$ cat src/rtl/bcd_pkg.sv
// Shared types and constants for the digit-serial BCD adder/subtractor.
package bcd_pkg;

  typedef enum logic [1:0] {
    ST_IDLE,
    ST_RUN,
    ST_DONE
  } state_t;

  localparam int             BCD_W     = 4;
  localparam logic [3:0]     BCD_MAX   = 4'd9;
  localparam logic [4:0]     BCD_RADIX = 5'd10;

  // Number of bits needed to address DIGITS digit slots, never less than one.
  function automatic int idx_width(input int digits);
    return (digits > 1) ? $clog2(digits) : 1;
  endfunction

endpackage

$ cat src/rtl/bcd_digit_adder.sv
// One-digit BCD add/subtract cell: optional nine's complement of b, then >9 correction.
module bcd_digit_adder
  import bcd_pkg::*;
(
  input  logic [BCD_W-1:0] a,
  input  logic [BCD_W-1:0] b,
  input  logic             cin,
  input  logic             sub,
  output logic [BCD_W-1:0] digit,
  output logic             cout
);

  logic [BCD_W-1:0] b_eff;
  logic [BCD_W:0]   raw_sum;
  logic [BCD_W:0]   corrected;

  always_comb begin
    b_eff     = sub ? (BCD_MAX - b) : b;
    raw_sum   = {1'b0, a} + {1'b0, b_eff} + {{BCD_W{1'b0}}, cin};
    corrected = raw_sum - BCD_RADIX;
    if (raw_sum > {1'b0, BCD_MAX}) begin
      digit = corrected[BCD_W-1:0];
      cout  = 1'b1;
    end else begin
      digit = raw_sum[BCD_W-1:0];
      cout  = 1'b0;
    end
  end

endmodule

$ cat src/rtl/bcd_serial_adder.sv
// Digit-serial packed-BCD adder/subtractor, one digit per clock LSB first,
// with start/done handshake and invalid-digit detection.
module bcd_serial_adder
  import bcd_pkg::*;
#(
  parameter int DIGITS = 4
) (
  input  logic                  i_clk,
  input  logic                  i_reset,
  input  logic                  i_start,
  input  logic                  i_sub,
  input  logic [4*DIGITS-1:0]   i_a,
  input  logic [4*DIGITS-1:0]   i_b,
  output logic [4*DIGITS-1:0]   o_sum,
  output logic                  o_carry,
  output logic                  o_invalid,
  output logic                  o_ready,
  output logic                  o_done
);

  localparam int IDX_W = idx_width(DIGITS);
  localparam logic [IDX_W-1:0] LAST_IDX = IDX_W'(DIGITS - 1);

  state_t                          state;
  logic [DIGITS-1:0][BCD_W-1:0]    a_q;
  logic [DIGITS-1:0][BCD_W-1:0]    b_q;
  logic [DIGITS-1:0][BCD_W-1:0]    res_q;
  logic [DIGITS-1:0][BCD_W-1:0]    res_next;
  logic                            sub_q;
  logic                            carry_q;
  logic [IDX_W-1:0]                idx_q;
  logic [BCD_W-1:0]                digit;
  logic                            cout;

  function automatic logic has_invalid(input logic [4*DIGITS-1:0] a,
                                       input logic [4*DIGITS-1:0] b);
    logic bad;
    bad = 1'b0;
    for (int i = 0; i < DIGITS; i++) begin
      if (a[i*BCD_W +: BCD_W] > BCD_MAX) bad = 1'b1;
      if (b[i*BCD_W +: BCD_W] > BCD_MAX) bad = 1'b1;
    end
    return bad;
  endfunction

  bcd_digit_adder u_digit (
    .a     (a_q[idx_q]),
    .b     (b_q[idx_q]),
    .cin   (carry_q),
    .sub   (sub_q),
    .digit (digit),
    .cout  (cout)
  );

  // Full result including the digit being produced this cycle, so the
  // final edge can publish o_sum without an extra cycle.
  always_comb begin
    res_next        = res_q;
    res_next[idx_q] = digit;
  end

  assign o_ready = (state == ST_IDLE);

  always_ff @(posedge i_clk) begin
    if (i_reset) begin
      state     <= ST_IDLE;
      a_q       <= '0;
      b_q       <= '0;
      res_q     <= '0;
      sub_q     <= 1'b0;
      carry_q   <= 1'b0;
      idx_q     <= '0;
      o_sum     <= '0;
      o_carry   <= 1'b0;
      o_invalid <= 1'b0;
      o_done    <= 1'b0;
    end else begin
      o_done <= 1'b0;
      case (state)
        ST_IDLE: begin
          if (i_start) begin
            a_q       <= i_a;
            b_q       <= i_b;
            sub_q     <= i_sub;
            carry_q   <= i_sub;
            idx_q     <= '0;
            res_q     <= '0;
            o_sum     <= '0;
            o_carry   <= 1'b0;
            o_invalid <= has_invalid(i_a, i_b);
            state     <= ST_RUN;
          end
        end
        ST_RUN: begin
          res_q   <= res_next;
          carry_q <= cout;
          if (idx_q == LAST_IDX) begin
            o_sum   <= o_invalid ? '0 : res_next;
            o_carry <= o_invalid ? 1'b0 : cout;
            o_done  <= 1'b1;
            state   <= ST_DONE;
          end else begin
            idx_q <= idx_q + 1'b1;
          end
        end
        ST_DONE: begin
          state <= ST_IDLE;
        end
        default: begin
          state <= ST_IDLE;
        end
      endcase
    end
  end

endmodule
$ cat config.mk
export PLATFORM = asap7
export DESIGN_NAME = bcd_serial_adder
export DESIGN_NICKNAME = d
export VERILOG_FILES = /design/src/rtl/bcd_pkg.sv /design/src/rtl/bcd_digit_adder.sv /design/src/rtl/bcd_serial_adder.sv
export SDC_FILE = /design/constraint.sdc
export NUM_CORES = 1
export LEC_CHECK = 0
export BUFFER_PORTS_ARGS = -buffer_cell BUFx2_ASAP7_75t_R
export CAP_MARGIN = 20
export CORE_UTILIZATION = 54
export CORNER = TC
export CTS_CLUSTER_SIZE = 40
export DETAILED_ROUTE_END_ITERATION = 10
export PLACE_DENSITY = 0.73
export SLEW_MARGIN = 20
export SYNTH_ARGS = -nofsm -noshare
export SYNTH_HDL_FRONTEND = slang
export SYNTH_SLANG_ARGS = --single-unit
$ cat constraint.sdc
# times in ps, capacitances in fF
create_clock -name i_clk -period 1775 [get_ports i_clk]
set_input_delay 88.75 -clock i_clk [delete_from_list [all_inputs] [get_ports i_clk]]
set_output_delay 88.75 -clock i_clk [all_outputs]
set_load 1 [all_outputs]
Word level (Yosys, flattened, before mapping)
Cells that the tools add are included.
{"block": "op_classes", "add_sub_neg": 5, "order_cmp": 11, "eq_ne": 5, "mux": 36, "bitwise_logic": 1, "n_reduce_logical": 9}
{"op": "$pmux 16 s2", "n": 2}
{"op": "$mux 16", "n": 3}
{"op": "$gt 4x4->1 const B", "n": 8}
{"op": "$mux 4", "n": 5}
{"op": "$bmux 4 s2", "n": 2}
{"op": "$bwmux 16", "n": 1}
{"op": "$mux 1", "n": 14}
{"op": "$demux 4 s2", "n": 1}
{"op": "$mux 2", "n": 4}
{"op": "$pmux 2 s2", "n": 2}
{"op": "$ne 2x2->1 const B", "n": 3}
{"op": "$reduce_and 2->1", "n": 3}
{"op": "$reduce_and 3->1", "n": 2}
{"op": "$add 4x4->5", "n": 1}
{"op": "$add 5x1->5", "n": 1}
{"op": "$gt 5x4->1 const B", "n": 1}
{"op": "$pmux 1 s2", "n": 2}
{"op": "$sub 4x4->4 const A", "n": 1}
{"op": "$sub 4x4->4 const B", "n": 1}
{"op": "$lt 2x3->1 const B", "n": 1}
{"op": "$add 2x1->2 const B", "n": 1}
{"op": "$eq 2x1->1 const B", "n": 1}
{"op": "$eq 2x2->1 const B", "n": 1}
{"op": "$ge 2x1->1 const B", "n": 1}
{"op": "other kinds (5)", "n": 5}
{"block": "word_totals", "regBits": 73, "input_bits": 36, "out_inout_bits": 20, "word_cells": 87}

Longest topological paths before layout
{"block": "logic_depth", "ltp_word": 12, "mapped_depth": 19, "ltp_nobuf": 15}

Hierarchy
A second synthesis with hierarchy kept.
{"block": "hier_totals", "cells_unflattened": 418, "area_unflattened_um2": 51.730}
{"module": "bcd_serial_adder", "instances": 1, "cells_per_inst": 384, "area_per_inst_um2": 47.895, "seq_area_each_um2": 20.120}
{"module": "bcd_digit_adder", "instances": 1, "cells_per_inst": 34, "area_per_inst_um2": 3.835, "seq_area_each_um2": 0.000}

Worst setup path before layout
No wires, ideal clock.
{"block": "synth_timing", "kind": "flip-flop to flip-flop", "from": "register idx_q[1]", "to": "register res_q[5] in the netlist's numbering", "setup_time_ps": 21.6, "t_arrival_ps": 591.2, "required_ps": 1753.4, "slack_ps": 1162.2, "path_stages_with_launch": 20, "n_path_buf": 4, "synth_period_minus_slack_ps": 612.8, "path_cell_list": "DFFHQNx1 > BUFx6f > BUFx12f > BUFx2 > BUFx2 > NAND2x1 > OA211x2 > INVx1 > OA21x2 > FAx1 > AND2x2 > MAJx2 > OAI22x1 > AO21x1 > FAx1 > OR3x1 > AND2x2 > AND3x1 > OA22x2 > AOI21x1"}
{"block": "synth_via", "elab_chain_len": 10, "elab_cells_between_ends": 18, "classes_between": "4 x add/sub; 3 x order compare; 10 x mux; 1 x reduce/logical"}
{"item": "from (decl)", "line": "bcd_serial_adder.sv:31", "source": "logic [IDX_W-1:0] idx_q;"}
{"item": "from (signal assigned)", "line": "bcd_serial_adder.sv:103", "source": "idx_q <= idx_q + 1'b1;"}
{"item": "$bmux 4 s2", "line": "bcd_serial_adder.sv:48", "source": ".b (b_q[idx_q]),"}
{"item": "$mux 4 (implied by the code)", "line": "bcd_serial_adder.sv:48"}
{"item": "$sub 4x4->4", "line": "bcd_digit_adder.sv:18", "source": "b_eff = sub ? (BCD_MAX - b) : b;"}
{"item": "$mux 4", "line": "bcd_digit_adder.sv:18"}
{"item": "$add 4x4->5", "line": "bcd_digit_adder.sv:19", "source": "raw_sum = {1'b0, a} + {1'b0, b_eff} + {{BCD_W{1'b0}}, cin};"}
{"item": "$add 5x1->5", "line": "bcd_digit_adder.sv:19"}
{"item": "$sub 4x4->4 / $gt 5x4->1 (equally long branches)", "line": "bcd_digit_adder.sv:20, bcd_digit_adder.sv:21"}
{"item": "$mux 4", "line": "bcd_digit_adder.sv:21", "source": "if (raw_sum > {1'b0, BCD_MAX}) begin"}
{"item": "$bwmux 16 (*)", "line": "bcd_serial_adder.sv:59", "source": "res_next[idx_q] = digit;"}
{"item": "$pmux 16 s2 (*)", "line": "bcd_serial_adder.sv:79", "source": "case (state)"}
{"item": "to (signal assigned)", "line": "bcd_serial_adder.sv:95", "source": "res_q <= res_next;"}
{"item": "to (decl)", "line": "bcd_serial_adder.sv:27", "source": "logic [DIGITS-1:0][BCD_W-1:0] res_q;"}
Every way passes the cells marked *; elsewhere a longest branch is shown, timed or not. The select of a mux whose other input is x is not followed.
A chain may end at the register's enable or synchronous reset.

Worst setup path in the final report
{"block": "layout_timing", "from": "register idx_q[0]", "to": "register o_sum[5]"}
{"block": "layout_via", "elab_chain_len": 12, "elab_cells_between_ends": 23, "classes_between": "4 x add/sub; 3 x order compare; 2 x eq/ne; 12 x mux; 2 x reduce/logical"}
{"item": "$bmux 4 s2", "line": "bcd_serial_adder.sv:48"}
{"item": "$mux 4 (implied by the code)", "line": "bcd_serial_adder.sv:48"}
{"item": "$sub 4x4->4", "line": "bcd_digit_adder.sv:18"}
{"item": "$mux 4", "line": "bcd_digit_adder.sv:18"}
{"item": "$add 4x4->5", "line": "bcd_digit_adder.sv:19"}
{"item": "$add 5x1->5", "line": "bcd_digit_adder.sv:19"}
{"item": "$sub 4x4->4 / $gt 5x4->1 (equally long branches)", "line": "bcd_digit_adder.sv:20, bcd_digit_adder.sv:21"}
{"item": "$mux 4", "line": "bcd_digit_adder.sv:21"}
{"item": "$bwmux 16", "line": "bcd_serial_adder.sv:59"}
{"item": "$mux 16", "line": "bcd_serial_adder.sv:98", "source": "o_sum <= o_invalid ? '0 : res_next;"}
{"item": "$mux 16", "line": "bcd_serial_adder.sv:97", "source": "if (idx_q == LAST_IDX) begin"}
{"item": "$pmux 16 s2", "line": "bcd_serial_adder.sv:79"}
{"item": "to (signal assigned)", "line": "bcd_serial_adder.sv:98"}
{"item": "to (decl)", "line": "bcd_serial_adder.sv:14", "source": "output logic [4*DIGITS-1:0] o_sum,"}
Parallel ways exist; a longest one is shown, timed or not. The select of a mux whose other input is x is not followed.

==> results.ini <==
[power_and_ir_drop]
p_leak_uw = 0.0538
max-vdd-ir-drop_v = 0.000579
powerDensity_nw_per_um2 = 1810

[logic_synthesis]
syn_area_um2 = 58.0
synthCells = 446
synth_comb_area_leader = compound AO/OA/AOI/OAI gates
synth_compound_area_frac = 0.326
synth-xor-area-share = 0.00553
yosys.area_share.simple = 0.224
ys_warn_count = 1
synthAdderAreaFrac = 0.0128
synth_cell_types = 38
syn_nets = 485
synth-seq-cells = 71
avgSynthCellArea_um2 = 0.130
ys_seq_area_frac = 0.357

[setup_path]
critPathSlowestCell = DFFHQNx1
r2r-start = idx_q[0]
cp_cell_sequence = INVx1, OA211x2, AO21x1, XNOR2x2, FAx1, AND2x2, MAJx2, OAI22x1, AO21x1, FAx1, OR3x1, AND2x2, AND3x1, OA22x2, OAI22x1
worstSetupStartpointType = flip-flop
regToRegEndpoint = o_sum[5]
worst_path_largest_cell_delay_ps = 128
cp.required_ps = 1822
endpoint = o_sum[5]
crit_arrival_ps = 798
cp-end-kind = flip-flop
worst-r2r-cell-count = 15
crit_path_max_fanout = 22
crit_type = reg -> reg
worstSetupStartpoint = idx_q[0]
r2r_slack_ps = 1024

[routing]
drt_iter0_markers = 107
first_pass_iters = 4
drc = 0
ant_nets = 0
wl_per_cell_um = 1.89
via_per_inst = 7.10
wirelength_um = 1070
via_count = 4025

[place]
pre_cts_slack_ps = 1032
io_buffers = 55
dpl.hpwl_um = 796
place_congestion = 0.574

[timing]
hold_ws_ps = 49.6
hold_viol_final = 0
worst_slew_pin_slew_ps = 235
rsz0062_at_grt = false
post-route-min-period_ps = 751
period_share = 0.423
finClkSkew_ps = 6.10
final-max-slew-violation-count = 0
max_freq_mhz = 1330
fin_ws_ps = 1024
setup_viol = 0
max_slew_margin = 0.266
tns_ps = 0

[clock_tree]
cts_resized = 0
cts_setup_buffers = 0
clkTransAtPathRegs_ps = 37
cts.sinks = 71
clk_latency_ps = 64
numCtsBuffers = 9
tritoncts = done
htreeDepth = 3
clock-root-buffer = BUFx2
cts_hold_buf = 0
cts_buffer_depth = 2

[die]
die_w_um = 12.4
die_y_um = 12.4
rows = 38
initial_utilization = 0.548
core_area_um2 = 106
fp.dieArea_um2 = 153
ios = 56

[cells_and_area]
drive_gt1_frac = 0.426
syn_to_final_growth_pct = 9.47
antenna_cells = 0
layout.nets = 525

[min_path]
hold_class = in -> reg

[global_route]
grt_pass1_wl_um = 1750
grt_usage = 0.0891
grt_max_degree = 60
grt_pass1_vias = 3737
grt_overflow_total = 0

[run]
maxCapViolations = 0

[status]
status = finished, final reports clean

per-stage QoR:
| step | area, um2 | cells | util | power [uW] |
|---|---|---|---|---|
| global route | 63.5 | 567 | 0.600 | 119 |
| CTS | 63.5 | 567 | 0.600 | 115 |
| global placement | 62.1 | 551 | 0.587 | 88.3 |
| floorplan | 58.0 | 446 | - | 84.4 |
| finish | 63.5 | 567 | 0.600 | 115 |
| detailed placement | 62.1 | 551 | 0.587 | 88.6 |
how the worst min path moves through the flow:
stage          cells after the start      from  endpoint
2_1_floorplan                      1  res_q[2]  res_q[2]
3_3_place_gp                       1  res_q[2]  res_q[2]
3_5_place_dp                       1  res_q[2]  res_q[2]
4_1_cts                            2    i_b[0]    b_q[0]
5_1_grt                            2    i_b[0]    b_q[0]
6_report                           2    i_b[0]    b_q[0]
logic make-up (layout without fill, tap and decap cells):
logic type | Yosys count | count (layout)
buffers and inverters | 70 | 115
adders and majority gates | 4 | 4
xor gates and xnor gates | 2 | 2
AOI/OAI and AO/OA | 154 | 154
and+or+nand+nor | 145 | 145
DFF | 71 | 71
placed cells by master (no fill, tap or decap), types with 2 or more instances in the layout:
cell type,instances
AND5x1,2
DFFHQNx1,71
AO22x2,2
OAI21x1,11
AND4x1,3
OR2x2,21
NOR3x1,2
INVx1,40
AOI21x1,8
FAx1,3
AO21x1,28
BUFx2,65
OR3x1,10
NOR2x1,22
NAND2x1,49
OA31x2,2
AND2x2,24
OR4x1,2
OA21x2,22
AOI211x1,6
OAI22x1,10
AO211x2,9
AO32x1,4
OA211x2,48
AND3x1,9
BUFx3,3
INVx3,3
BUFx10,2
INVx5,2
cells in the mapped netlist (all sizes together):
library cell | number | area share
AND3 | 9 | 0.014
AO32 | 5 | 0.010
AO21 | 28 | 0.042
XOR2 | 1 | 0.0028
OA31 | 2 | 0.0075
OR3 | 10 | 0.015
INV | 41 | 0.032
AO211 | 9 | 0.036
OR4 | 2 | 0.0035
OR2 | 21 | 0.032
XNOR2 | 1 | 0.0028
OAI21 | 11 | 0.022
AO221 | 1 | 0.0025
FA | 3 | 0.011
AOI211 | 6 | 0.018
NAND2 | 50 | 0.076
NOR3 | 2 | 0.0055
AOI221 | 1 | 0.0035
AND4 | 3 | 0.0053
OA211 | 48 | 0.096
AOI21 | 8 | 0.016
OAI22 | 10 | 0.025
MAJ | 1 | 0.0023
AO22 | 2 | 0.0050
AND2 | 24 | 0.036
AND5 | 2 | 0.0040
BUF | 29 | 0.042
OA21 | 22 | 0.039
OA22 | 1 | 0.0025
NOR2 | 22 | 0.033
DFFHQN | 71 | 0.36
critical path: cells and delay by family (launching register included):
| kind | cells | cell delay, ps |
|---|---|---|
| adder cells (fa/ha/maj) | 3 | 184 |
| AO/OA/AOI/OAI | 6 | 178 |
| flip-flops | 1 | 128 |
| AND/OR/NAND/NOR | 4 | 122 |
| buffers and inverters | 1 | 88 |
| XOR/XNOR | 1 | 30 |
per-layer routing:
layer	track usage	part of all wire	up-vias	wire [um]
M3	0.179	0.49	178	528
M4	0.0289	0.073	32	78
M7	0	0	-	0
M2	0.198	0.41	2186	434
M1	-	-	1629	-
M6	0	0	0	0
M5	0.0291	0.027	0	29
sequential cells by signal, summed over array words and instances, names as in the netlist:
| name | flops |
|---|---|
| a_q | 16 |
| b_q | 16 |
| carry_q | 1 |
| idx_q | 2 |
| o_carry | 1 |
| o_done | 1 |
| o_invalid | 1 |
| o_sum | 16 |
| res_q | 14 |
| state | 2 |
| sub_q | 1 |
report_power, final:
group / switching [uW] / leakage (uW) / internal (uW)
clock network: 17.1 / 0.00165 / 11.4
registers: 2.32 / 0.0158 / 50.7
logic: 18.3 / 0.0363 / 15.1
total: 37.7 / 0.0538 / 77.2
layout make-up:
class                      count  area [um2]
tap                           76        2.22
timing repair buffer          58        4.27
sequential                    71        20.7
multi-input combinational    305        33.0
inverter                      41        1.85
fill                         607        42.3
clock buffer                  12        1.14
clock inverter                 4       0.321
(Power assumes the default switching activity.)
